`config.mk`:
```
export PLATFORM = ihp-sg13g2
export DESIGN_NAME = controlador_estados_param_flat
export DESIGN_NICKNAME = d
export VERILOG_FILES = /design/src/rtl/controlador_estados_param_if.sv /design/src/rtl/controlador_estados_param.sv /design/src/flat_wrapper.sv
export SDC_FILE = /design/constraint.sdc
export NUM_CORES = 1
export LEC_CHECK = 0
export ABC_AREA = 1
export ABC_CLOCK_PERIOD_IN_PS = 2300
export BUFFER_PORTS_ARGS = -buffer_cell sg13g2_buf_2
export CAP_MARGIN = 20
export CORE_UTILIZATION = 53
export DETAILED_ROUTE_END_ITERATION = 10
export PLACE_DENSITY = 0.81
export SETUP_SLACK_MARGIN = 0.4
export SLEW_MARGIN = 10
export SYNTH_ARGS = -nofsm -noshare
export SYNTH_HDL_FRONTEND = slang
export SYNTH_SLANG_ARGS = --single-unit
```
`constraint.sdc`:
```
create_clock -name clk -period 2.3 [get_ports clk]
set_input_delay 0.23 -clock clk [delete_from_list [all_inputs] [get_ports clk]]
set_output_delay 0.23 -clock clk [all_outputs]
set_load 0.005 [all_outputs]
```
`src/rtl/controlador_estados_param_if.sv`:
```
// Pet controller bus: buttons, revive, need levels in; state code, tick, remaining windows out.
// slave = controller side, master = environment side.
interface controlador_estados_param_if #(
  parameter int STAT_W = 8
);
  logic              b1;
  logic              b2;
  logic              reviver;
  logic [STAT_W-1:0] fome;
  logic [STAT_W-1:0] felicidade;
  logic [STAT_W-1:0] sono;
  logic [3:0]        estado;
  logic              tick;
  logic [7:0]        restante;

  modport slave (
    input  b1,
    input  b2,
    input  reviver,
    input  fome,
    input  felicidade,
    input  sono,
    output estado,
    output tick,
    output restante
  );

  modport master (
    output b1,
    output b2,
    output reviver,
    output fome,
    output felicidade,
    output sono,
    input  estado,
    input  tick,
    input  restante
  );
endinterface

```
`src/rtl/controlador_estados_param.sv`:
```
// Pet state controller: windowed button decisions, action timeout, death and revive.
// Ports: clk, rst (async high), bus (slave: b1/b2/reviver/needs in; estado/tick/restante out).
module controlador_estados_param #(
  parameter int STAT_W       = 8,
  parameter int JANELA_W     = 16,
  parameter int TEMPO_ACAO   = 8,
  parameter int LIMIAR_MORTE = 0
) (
  input  logic                        clk,
  input  logic                        rst,
  controlador_estados_param_if.slave  bus
);

  typedef enum logic [3:0] {
    IDLE       = 4'b0000,
    DORMINDO   = 4'b0001,
    COMENDO    = 4'b0010,
    DANDO_AULA = 4'b0100,
    MORTO      = 4'b1000
  } estado_t;

  localparam logic [STAT_W-1:0] LIM   = STAT_W'(LIMIAR_MORTE);
  localparam logic [7:0]        TEMPO = 8'(TEMPO_ACAO);

  estado_t             st_q;
  estado_t             st_d;
  logic [JANELA_W-1:0] cnt_q;
  logic                b1_l;
  logic                b2_l;
  logic [7:0]          rest_q;
  logic [7:0]          rest_d;
  logic                tick;
  logic                p1;
  logic                p2;
  logic                dead;

  assign tick = &cnt_q;
  // a press in the decision cycle itself still counts
  assign p1   = b1_l | bus.b1;
  assign p2   = b2_l | bus.b2;
  assign dead = (bus.fome <= LIM)
              | (bus.felicidade <= LIM)
              | (bus.sono <= LIM);

  always_ff @(posedge clk or posedge rst) begin
    if (rst) begin
      st_q   <= IDLE;
      cnt_q  <= '0;
      b1_l   <= 1'b0;
      b2_l   <= 1'b0;
      rest_q <= 8'd0;
    end else begin
      cnt_q  <= cnt_q + 1'b1;
      st_q   <= st_d;
      rest_q <= rest_d;
      if (tick) begin
        b1_l <= 1'b0;
        b2_l <= 1'b0;
      end else begin
        b1_l <= b1_l | bus.b1;
        b2_l <= b2_l | bus.b2;
      end
    end
  end

  always_comb begin
    st_d   = st_q;
    rest_d = rest_q;
    if (tick) begin
      if (st_q != MORTO && dead) begin
        st_d   = MORTO;
        rest_d = 8'd0;
      end else begin
        unique case (st_q)
          MORTO: begin
            if (bus.reviver && !dead) begin
              st_d   = IDLE;
              rest_d = 8'd0;
            end
          end
          IDLE: begin
            unique case (1'b1)
              (p1 && p2): begin
                st_d   = DANDO_AULA;
                rest_d = TEMPO;
              end
              (p1 && !p2): begin
                st_d   = COMENDO;
                rest_d = TEMPO;
              end
              (!p1 && p2): begin
                st_d   = DORMINDO;
                rest_d = TEMPO;
              end
              default: begin
                st_d   = IDLE;
                rest_d = 8'd0;
              end
            endcase
          end
          DORMINDO, COMENDO, DANDO_AULA: begin
            // leaving an action always goes through IDLE
            if (p1 || p2 || rest_q <= 8'd1) begin
              st_d   = IDLE;
              rest_d = 8'd0;
            end else begin
              rest_d = rest_q - 8'd1;
            end
          end
          default: begin
            st_d   = IDLE;
            rest_d = 8'd0;
          end
        endcase
      end
    end
  end

  assign bus.estado   = st_q;
  assign bus.tick     = tick;
  assign bus.restante = rest_q;

endmodule
```
`src/flat_wrapper.sv`:
```
// flat-port wrapper written by rule: the top's interface ports become plain ports
module controlador_estados_param_flat 
#(
  parameter int STAT_W       = 8,
  parameter int JANELA_W     = 16,
  parameter int TEMPO_ACAO   = 8,
  parameter int LIMIAR_MORTE = 0
)
  (clk, rst, bus_b1, bus_b2, bus_reviver, bus_fome, bus_felicidade, bus_sono, bus_estado, bus_tick, bus_restante);
  controlador_estados_param_if #(.STAT_W(STAT_W)) bus_i ();
  input  logic clk;
  input  logic rst;
  input wire logic [$bits(bus_i.b1)-1:0] bus_b1;
  input wire logic [$bits(bus_i.b2)-1:0] bus_b2;
  input wire logic [$bits(bus_i.reviver)-1:0] bus_reviver;
  input wire logic [$bits(bus_i.fome)-1:0] bus_fome;
  input wire logic [$bits(bus_i.felicidade)-1:0] bus_felicidade;
  input wire logic [$bits(bus_i.sono)-1:0] bus_sono;
  output wire logic [$bits(bus_i.estado)-1:0] bus_estado;
  output wire logic [$bits(bus_i.tick)-1:0] bus_tick;
  output wire logic [$bits(bus_i.restante)-1:0] bus_restante;
  assign bus_i.b1 = bus_b1;
  assign bus_i.b2 = bus_b2;
  assign bus_i.reviver = bus_reviver;
  assign bus_i.fome = bus_fome;
  assign bus_i.felicidade = bus_felicidade;
  assign bus_i.sono = bus_sono;
  assign bus_estado = bus_i.estado;
  assign bus_tick = bus_i.tick;
  assign bus_restante = bus_i.restante;
  controlador_estados_param #(.STAT_W(STAT_W), .JANELA_W(JANELA_W), .TEMPO_ACAO(TEMPO_ACAO), .LIMIAR_MORTE(LIMIAR_MORTE)) u_core (.clk(clk), .rst(rst), .bus(bus_i));
endmodule
```
==> results of run 1 <==
-- what timing repair did --
action,in CTS,in global routing
resized for setup,0,4
pin swaps,6,9
endpoints found under the setup margin,14,13
setup buffers,8,24
-- through the flow --
stage	setup slack [ns]	total power [mW]
after floorplan	0.485	0.707
after CTS	0.426	0.992
after global routing	0.285	1.02
after global placement	0.304	0.724
after detailed placement	0.114	0.726
final	0.430	0.985
-- per-layer routing --
metal / part of all wire / routed length, um / global-route usage / up-vias
Metal5: 0 / 0 / 0 / -
Metal4: 0.033 / 179 / 0 / 0
Metal3: 0.35 / 1910 / 0.0946 / 36
Metal2: 0.62 / 3390 / 0.193 / 625
Metal1: - / - / - / 760
-- sequential cells by signal, summed over array words and instances, names as in the netlist --
| register | flops |
|---|---|
| u_core.bus.restante | 8 |
| u_core.bus.estado | 4 |
| u_core.cnt_q | 16 |
| u_core.b2_l | 1 |
| u_core.b1_l | 1 |
-- worst reg2reg max path: stages (launching register included) --
cell and delay (ns):
dfrbpq_2 0.20, nand2_2 0.07, nor3_2 0.10, nand4_1 0.20, nor3_2 0.12, nand3_1 0.13, buf_1 0.10, buf_1 0.07
buf_1 0.07, buf_1 0.07, buf_1 0.06, buf_1 0.07, buf_1 0.07, buf_1 0.07, buf_1 0.07, buf_1 0.09
o21ai_1 0.09, nor2b_1 0.11
-- logic make-up (layout without fill, tap and decap cells) --
family	Yosys count	count (layout)	share of synthesized area
XOR/XNOR	12	12	0.0651
flip-flops	30	30	0.550
AND/OR/NAND/NOR	76	76	0.250
buffers and inverters	24	115	0.0488
AO/OA/AOI/OAI	25	25	0.0868
-- placed cells by master, fill, tap and decap left out, drive strengths merged --
cell	count
a21o	1
a21oi	8
a22oi	1
buf	89
dfrbpq	30
inv	26
nand2	29
nand3	8
nand4	2
nor2	14
nor2b	8
nor3	8
nor4	7
o21ai	15
xnor2	8
xor2	4
-- area by class of cell --
type,count,area (um2)
flip-flops and latches,30,1470
multi-input cells,113,1070
clock buffers,9,131
repair buffers,80,675
fillers,228,1300
inverters,24,132
clock inverters,2,10.9
-- power by group through the flow --
stage,clock network [mW],registers [mW],logic [mW]
global placement,0,0.700,0.0243
CTS,0.274,0.693,0.0254
global route,0.299,0.693,0.0276
detailed placement,0,0.700,0.0255
finish,0.266,0.694,0.0254
floorplan,0,0.700,0.00639
-- worst max-delay path by stage --
stage	from	to	slack, ns	cells past startpoint
finish	u_core.cnt_q[0]$_DFF_PP0_	u_core.cnt_q[12]$_DFF_PP0_	0.43	17
global route	u_core.cnt_q[0]$_DFF_PP0_	u_core.cnt_q[12]$_DFF_PP0_	0.29	17
CTS	u_core.cnt_q[0]$_DFF_PP0_	u_core.bus.estado[0]$_DFFE_PP0P_	0.43	11
detailed placement	u_core.cnt_q[0]$_DFF_PP0_	u_core.bus.restante[1]$_DFFE_PP0P_	0.11	11
global placement	u_core.cnt_q[0]$_DFF_PP0_	u_core.bus.restante[4]$_DFFE_PP0P_	0.30	11
floorplan	u_core.cnt_q[0]$_DFF_PP0_	u_core.bus.restante[1]$_DFFE_PP0P_	0.48	10
==> results.cfg, run 1 <==
[timing]
setup_viol = 0
clock_skew_ns = 0.00322
rsz0062_at_grt = false
worst_hold_slack_ns = 0.256
final-max-slew-violation-count = 0
max_freq_mhz = 535
period_minus_slack_ns = 1.87
finalCritPeriodShare = 0.813
slew_headroom = 0.913
fin_setup_tns_ns = 0
fanout_violations = 0
worstMarginPinSlew_ns = 0.218
hold_violations = 0

[synth]
ys.flop_type = dfrbpq_1
synth_top_area_cell = dfrbpq_1
synthCells = 167
synth_common_cells = dfrbpq_1, nand2_1, inv_1
syn_nets = 196
seq_area_frac_synth = 0.550
syn_area_um2 = 2670
synth_seq_cells = 30
ys_warn_count = 1
yosys-top-cells-area = dfrbpq_1, nand2_1, o21ai_1, inv_1, xnor2_1
synthMostInstantiatedCell = dfrbpq_1
avgSynthCellArea_um2 = 16.0
synth_top_area_share = 0.550
synth_cell_types = 18

[worst_setup_path]
crit_chain = nand2_2 > nor3_2 > nand4_1 > nor3_2 > nand3_1 > buf_1 > buf_1 > buf_1 > buf_1 > buf_1 > buf_1 > buf_1 > buf_1 > buf_1 > buf_1 > o21ai_1 > nor2b_1
critPathCaptureType = flip-flop
crit_top_cell = buf_1
path_class = reg2reg
r2r_slack_ns = 0.43
cp_top_family = buffers and inverters
rr_startpoint = u_core.cnt_q[0]$_DFF_PP0_
worstRegToRegCells = 17
cp.arrival_ns = 1.96
critPathLaunchType = flip-flop
cp_slowest_stage_delay_ns = 0.20
crit_required_ns = 2.39
worstPathMaxFanout = 3
crit_slowest_cell = dfrbpq_2
r2r-end = u_core.cnt_q[12]$_DFF_PP0_
worst-path-buf-inv = 10

[drt]
num_vias = 1421
routedWlPerCell_um = 21.2
drt_iter0_markers = 90
totalWireLength_mm = 5.48
ant_nets = 0
vias_per_cell = 5.51
drc = 0
drt_pass1_iterations = 4

[power]
leakage_nw = 100
power_switching_mw = 0.132
pwr_density_cell_nw_per_um2 = 282
internal_power_mw = 0.853
seqPwrFrac = 0.704
p_clk_frac = 0.270
ir_drop_uv = 1870
netSwitchingFraction = 0.134
pwr-share-comb = 0.026

[global_route]
grt_first_pass_wirelength_mm = 8.15
grt_pass1_vias = 1350
grt_max_degree = 9
grt-ovfl-total = 0
track_usage = 0.0688
antenna_found_initial = 0

[cells_and_area]
stdcell_area_um2 = 3500
n_antenna_cell = 0
drive_gt1_frac = 0.244
stdcell_count = 258
utilization = 0.728
final_nets = 287
syn_to_final_growth_pct = 30.7

[placed_design]
post-dp-hpwl_mm = 4.05
port_buffers = 41
dp.cells = 215
gp_congestion = 0.482
placed_area_um2 = 3100

[outcome]
status = completed

[die]
top_level_ports = 42
initial_core_util = 0.557
core_area_um2 = 4800
die-width_um = 106
num_rows = 18
die_y_um = 106
taps = 0
die-area_um2 = 11200

[worst_hold_path]
min_from = bus_b1
min_to = u_core.b1_l$_DFF_PP0_
hold_depth = 3
holdCritPathClass = in2reg

[cts]
hold_buffers = 0
clkSlewWorstSetupHoldPaths_ns = 0.04
cts_tree = built
tritoncts_num_sinks = 30
clockBufferDepth = 2
clkLatencyLatePin_ns = 0.21
h-tree-depth = 3
cts_made_buffers = 9
cts_root_buf = buf_4

[flow_run]
cap_violations = 0
No activity file was read; power rests on OpenSTA's default activity.
==> inputs of run 2 (changes only) <==
Settings changed: ABC_AREA 1 to 0, ABC_CLOCK_PERIOD_IN_PS 2300 to 1500, CORE_UTILIZATION 53 to 48, PLACE_DENSITY 0.81 to 0.77.
Clock period 2.3 ns to 1.5 ns, I/O delays scaled along.
==> results.cfg, run 2 <==
[outcome]
status = completed

[synth]
synthCells = 154
synth_top_area_cell = dfrbpq_1
synthMostInstantiatedCell = dfrbpq_1
synth_common_cells = dfrbpq_1, o21ai_1, nor3_1
ys.flop_type = dfrbpq_1
seq_area_frac_synth = 0.537
synth_cell_types = 26
syn_nets = 183
avgSynthCellArea_um2 = 17.8
synth_top_area_share = 0.537
synth_seq_cells = 30
ys_warn_count = 1
syn_area_um2 = 2740
yosys-top-cells-area = dfrbpq_1, o21ai_1, xnor2_1, nor3_1, xor2_1

[timing]
hold_violations = 0
final-max-slew-violation-count = 0
setup_viol = 0
slew_headroom = 0.904
worstMarginPinSlew_ns = 0.240
rsz0062_at_grt = true
clock_skew_ns = 0.00489
period_minus_slack_ns = 1.35
fanout_violations = 0
max_freq_mhz = 740
fin_setup_tns_ns = 0
finalCritPeriodShare = 0.900

[worst_setup_path]
crit_required_ns = 1.59
worstRegToRegCells = 11
path_class = reg2reg
r2r_slack_ns = 0.15
critPathLaunchType = flip-flop
critPathCaptureType = flip-flop
worstPathMaxFanout = 3
cp.arrival_ns = 1.44
rr_startpoint = u_core.cnt_q[2]$_DFF_PP0_
r2r-end = u_core.bus.estado[3]$_DFFE_PP0P_

[cts]
tritoncts_num_sinks = 30
clockBufferDepth = 2
h-tree-depth = 3
cts_made_buffers = 9
cts_tree = built
clkSlewWorstSetupHoldPaths_ns = 0.04
clkLatencyLatePin_ns = 0.22
cts_root_buf = buf_4

[worst_hold_path]
hold_depth = 3
holdCritPathClass = in2reg
min_from = bus_b1
min_to = u_core.b1_l$_DFF_PP0_

[placed_design]
gp_congestion = 0.440
post-dp-hpwl_mm = 4.10
port_buffers = 41

[cells_and_area]
final_common_cell = buf_2
top_register = u_core.cnt_q
syn_to_final_growth_pct = 31.6
mostFrequentLayoutCells = buf_2, buf_1, dfrbpq_1, o21ai_1, nor3_1
drive_gt1_frac = 0.304
multiInputGateArea_um2 = 1240
fill_cells = 251
n_antenna_cell = 0
final_nets = 261
largest_reg_flops = 16
register_area_um2 = 1480

[global_route]
grt_pass1_vias = 1393
grt_first_pass_wirelength_mm = 8.84
grt_max_degree = 9
antenna_found_initial = 0
grt-ovfl-total = 0
track_usage = 0.0663

[die]
initial_core_util = 0.509
die-width_um = 111
top_level_ports = 42
taps = 0
die-area_um2 = 12200
num_rows = 19
core_area_um2 = 5380
die_y_um = 111

[drt]
vias_per_cell = 6.33
drt_iter0_markers = 125
totalWireLength_mm = 5.72
drc = 0
routedWlPerCell_um = 24.1
num_vias = 1500
drt_pass1_iterations = 4
ant_nets = 0

[power]
pwr_density_cell_nw_per_um2 = 437
ir_drop_uv = 1700
leakage_nw = 136
power_mw = 1.57

[flow_run]
cap_violations = 0
==> run 2: cell count changes after synthesis, moves of 7 or more <==
| cell | delta |
|---|---|
| inv_1 | -18 |
| nand2_1 | -16 |
| nor3_1 | +9 |
| a21oi_1 | -7 |
==> run 2: timing repair <==
item	4_1_cts	5_1_grt
pin swaps	10	10
gates resized for setup	7	12
setup endpoints to repair	18	20
hold endpoints to repair	0	0
hold buffers	0	0
gates cloned	0	0
setup buffers	14	7
==> run 2: power by group <==
group / internal, mW / total (mW) / switching [mW]
sequential: 1.06 / 1.06 / 0.000942
combinational: 0.0251 / 0.0475 / 0.0224
clock: 0.260 / 0.461 / 0.201
total: 1.35 / 1.57 / 0.224
==> run 2: layout make-up <==
| type | instances | share of cell area |
|---|---|---|
| clock buffers | 14 | 0.0463 |
| clock inverters | 2 | 0.00302 |
| inverters | 6 | 0.00906 |
| multi-input cells | 114 | 0.345 |
| flip-flops and latches | 30 | 0.409 |
| repair buffers | 71 | 0.187 |
==> run 2: worst max path at each step <==
| stage | from | to | slack (ns) | cells past startpoint |
|---|---|---|---|---|
| 3_3_place_gp | u_core.cnt_q[1]$_DFF_PP0_ | u_core.bus.restante[4]$_DFFE_PP0P_ | 0.19 | 6 |
| 3_5_place_dp | u_core.cnt_q[2]$_DFF_PP0_ | u_core.bus.restante[4]$_DFFE_PP0P_ | 0.12 | 7 |
| 5_1_grt | u_core.cnt_q[9]$_DFF_PP0_ | u_core.bus.restante[4]$_DFFE_PP0P_ | 0.08 | 6 |
| 4_1_cts | u_core.cnt_q[1]$_DFF_PP0_ | u_core.bus.restante[4]$_DFFE_PP0P_ | 0.21 | 6 |
| 6_report | u_core.cnt_q[2]$_DFF_PP0_ | u_core.bus.estado[3]$_DFFE_PP0P_ | 0.15 | 11 |
| 2_1_floorplan | u_core.cnt_q[1]$_DFF_PP0_ | u_core.bus.restante[4]$_DFFE_PP0P_ | 0.19 | 8 |
==> run 2: routing by layer <==
layer	up-vias	wire length [um]	GRT usage
Metal1	726	-	-
Metal4	0	370	0
Metal5	-	0	0
Metal3	71	1970	0.0834
Metal2	703	3380	0.197
==> run 2: critical path, cell delays in order, from the launching register on <==
cell and delay, ns:
dfrbpq_2 0.19, and4_2 0.19, and4_1 0.15, nand4_1 0.15, buf_1 0.11, buf_2 0.08, buf_1 0.06, buf_1 0.06
buf_1 0.06, buf_1 0.07, nor2_2 0.05, o21ai_1 0.07
==> run 2: cells by family after synthesis <==
| logic type | Yosys count | synth area share |
|---|---|---|
| compound gates | 19 | 0.0663 |
| buf+inv | 10 | 0.0292 |
| mux | 4 | 0.0265 |
| simple gates | 75 | 0.256 |
| flops | 30 | 0.537 |
| xor+xnor | 16 | 0.0848 |
==> run 2: stage by stage <==
step | hold WS [ns] | cells | setup slack (ns) | util | area (um2)
after detailed placement | 0.268 | 200 | 0.120 | 0.584 | 3140
after global routing | 0.134 | 237 | 0.0810 | 0.670 | 3600
final | 0.153 | 237 | 0.149 | 0.670 | 3600
after CTS | 0.145 | 230 | 0.206 | 0.645 | 3470
after floorplan | 0.250 | 154 | 0.186 | - | 2750
after global placement | 0.257 | 200 | 0.193 | 0.584 | 3140
==> inputs of run 3 (changes only) <==
==> constraint.sdc (replaced) <==
create_clock -name clk -period 1.5 [get_ports clk]
set_input_delay 0.225 -clock clk [delete_from_list [all_inputs] [get_ports clk]]
set_output_delay 0.225 -clock clk [all_outputs]
set_load 0.005 [all_outputs]
==> results.cfg, run 3 (same netlist as run 2, synthesis figures left out) <==
[drt]
ant_nets = 0
drc = 0
drt_pass1_iterations = 4
totalWireLength_mm = 5.57
vias_per_cell = 6.00
routedWlPerCell_um = 23.4
drt_iter0_markers = 95
num_vias = 1428

[worst_setup_path]
worstPathMaxFanout = 6
rr_startpoint = u_core.cnt_q[1]$_DFF_PP0_
cp-startpoint = u_core.cnt_q[1]$_DFF_PP0_
cp.arrival_ns = 1.41
r2r_slack_ns = 0.17
critPathLaunchType = flip-flop
path_class = reg2reg
critPathCaptureType = flip-flop
crit_required_ns = 1.58

[cts]
clkSlewWorstSetupHoldPaths_ns = 0.04
cts_made_buffers = 9
cts_tree = built
cts_root_buf = buf_4
clkLatencyLatePin_ns = 0.22
h-tree-depth = 3
hold_buffers = 0
clockBufferDepth = 2
tritoncts_num_sinks = 30

[timing]
finalCritPeriodShare = 0.888
rsz0062_at_grt = true
fanout_violations = 0
max_freq_mhz = 751
worstMarginPinSlew_ns = 0.357
final-max-slew-violation-count = 0
clock_skew_ns = 0.00584
setup_slack_ns = 0.168
fin_setup_tns_ns = 0
setup_viol = 0
slew_headroom = 0.858
period_minus_slack_ns = 1.33
worst_hold_slack_ns = 0.218
hold_violations = 0

[cells_and_area]
top_register = u_core.cnt_q
syn_to_final_growth_pct = 32.3
final_common_cell = buf_2
stdcell_area_um2 = 3620
largest_reg_flops = 16
mostFrequentLayoutCells = buf_2, buf_1, dfrbpq_1, o21ai_1, nor3_1
utilization = 0.673
stdcell_count = 238
n_antenna_cell = 0
final_nets = 262
drive_gt1_frac = 0.319

[worst_hold_path]
holdCritPathClass = in2reg
min_from = bus_b2

[die]
die_y_um = 111
core_area_um2 = 5380
die-area_um2 = 12200
initial_core_util = 0.509
die-width_um = 111
top_level_ports = 42
taps = 0
num_rows = 19

[global_route]
antenna_found_initial = 0
grt_first_pass_wirelength_mm = 8.68
grt-ovfl-total = 0
grt_pass1_vias = 1388
track_usage = 0.0663
grt_max_degree = 9

[placed_design]
port_buffers = 41
place_ws_ns = 0.115
placed_area_um2 = 3140
gp_congestion = 0.440
dp.cells = 200
post-dp-hpwl_mm = 4.10

[power]
pwr_density_cell_nw_per_um2 = 435
power_mw = 1.57
ir_drop_uv = 2490
leakage_nw = 133

[outcome]
status = completed

[flow_run]
cap_violations = 0
run 3: metal layers:
layer	up-vias	track usage	wire length, um
Metal1	728	-	-
Metal2	651	0.198	3430
Metal3	45	0.0825	1950
Metal4	4	0	190
Metal5	-	0	9
run 3: worst paths after layout:
kind,endpoint,depth (start not counted)
max in group asynchronous,u_core.cnt_q[2]$_DFF_PP0_,4
min in group asynchronous,u_core.b1_l$_DFF_PP0_,2
worst max register to register,u_core.bus.restante[6]$_DFFE_PP0P_,6
worst min register to register,u_core.cnt_q[14]$_DFF_PP0_,1
worst max-delay path,u_core.bus.restante[6]$_DFFE_PP0P_,6
worst min-delay path,u_core.b2_l$_DFF_PP0_,3
run 3: repair_timing:
item	4_1_cts	5_1_grt
gates resized for setup	12	11
pin swaps	9	7
setup buffers	14	8
setup endpoints to repair	19	23
run 3: cell type report:
type / count / area (um2)
inverters: 6 / 32.7
flip-flops and latches: 30 / 1480
clock inverters: 2 / 10.9
multi-input cells: 114 / 1230
fillers: 264 / 1760
clock buffers: 14 / 167
repair buffers: 72 / 699
run 3: power by group:
part	internal (mW)	switching, mW
Combinational	0.0251	0.0221
Clock	0.260	0.202
Sequential	1.06	0.000858
Total	1.35	0.225
run 3: worst max-delay path, stage by stage (launching register included):
cell and delay (ns):
dfrbpq_2 0.19, and4_2 0.20, and4_1 0.15, nand4_1 0.16, a21o_1 0.17, or3_1 0.20, o21ai_1 0.13
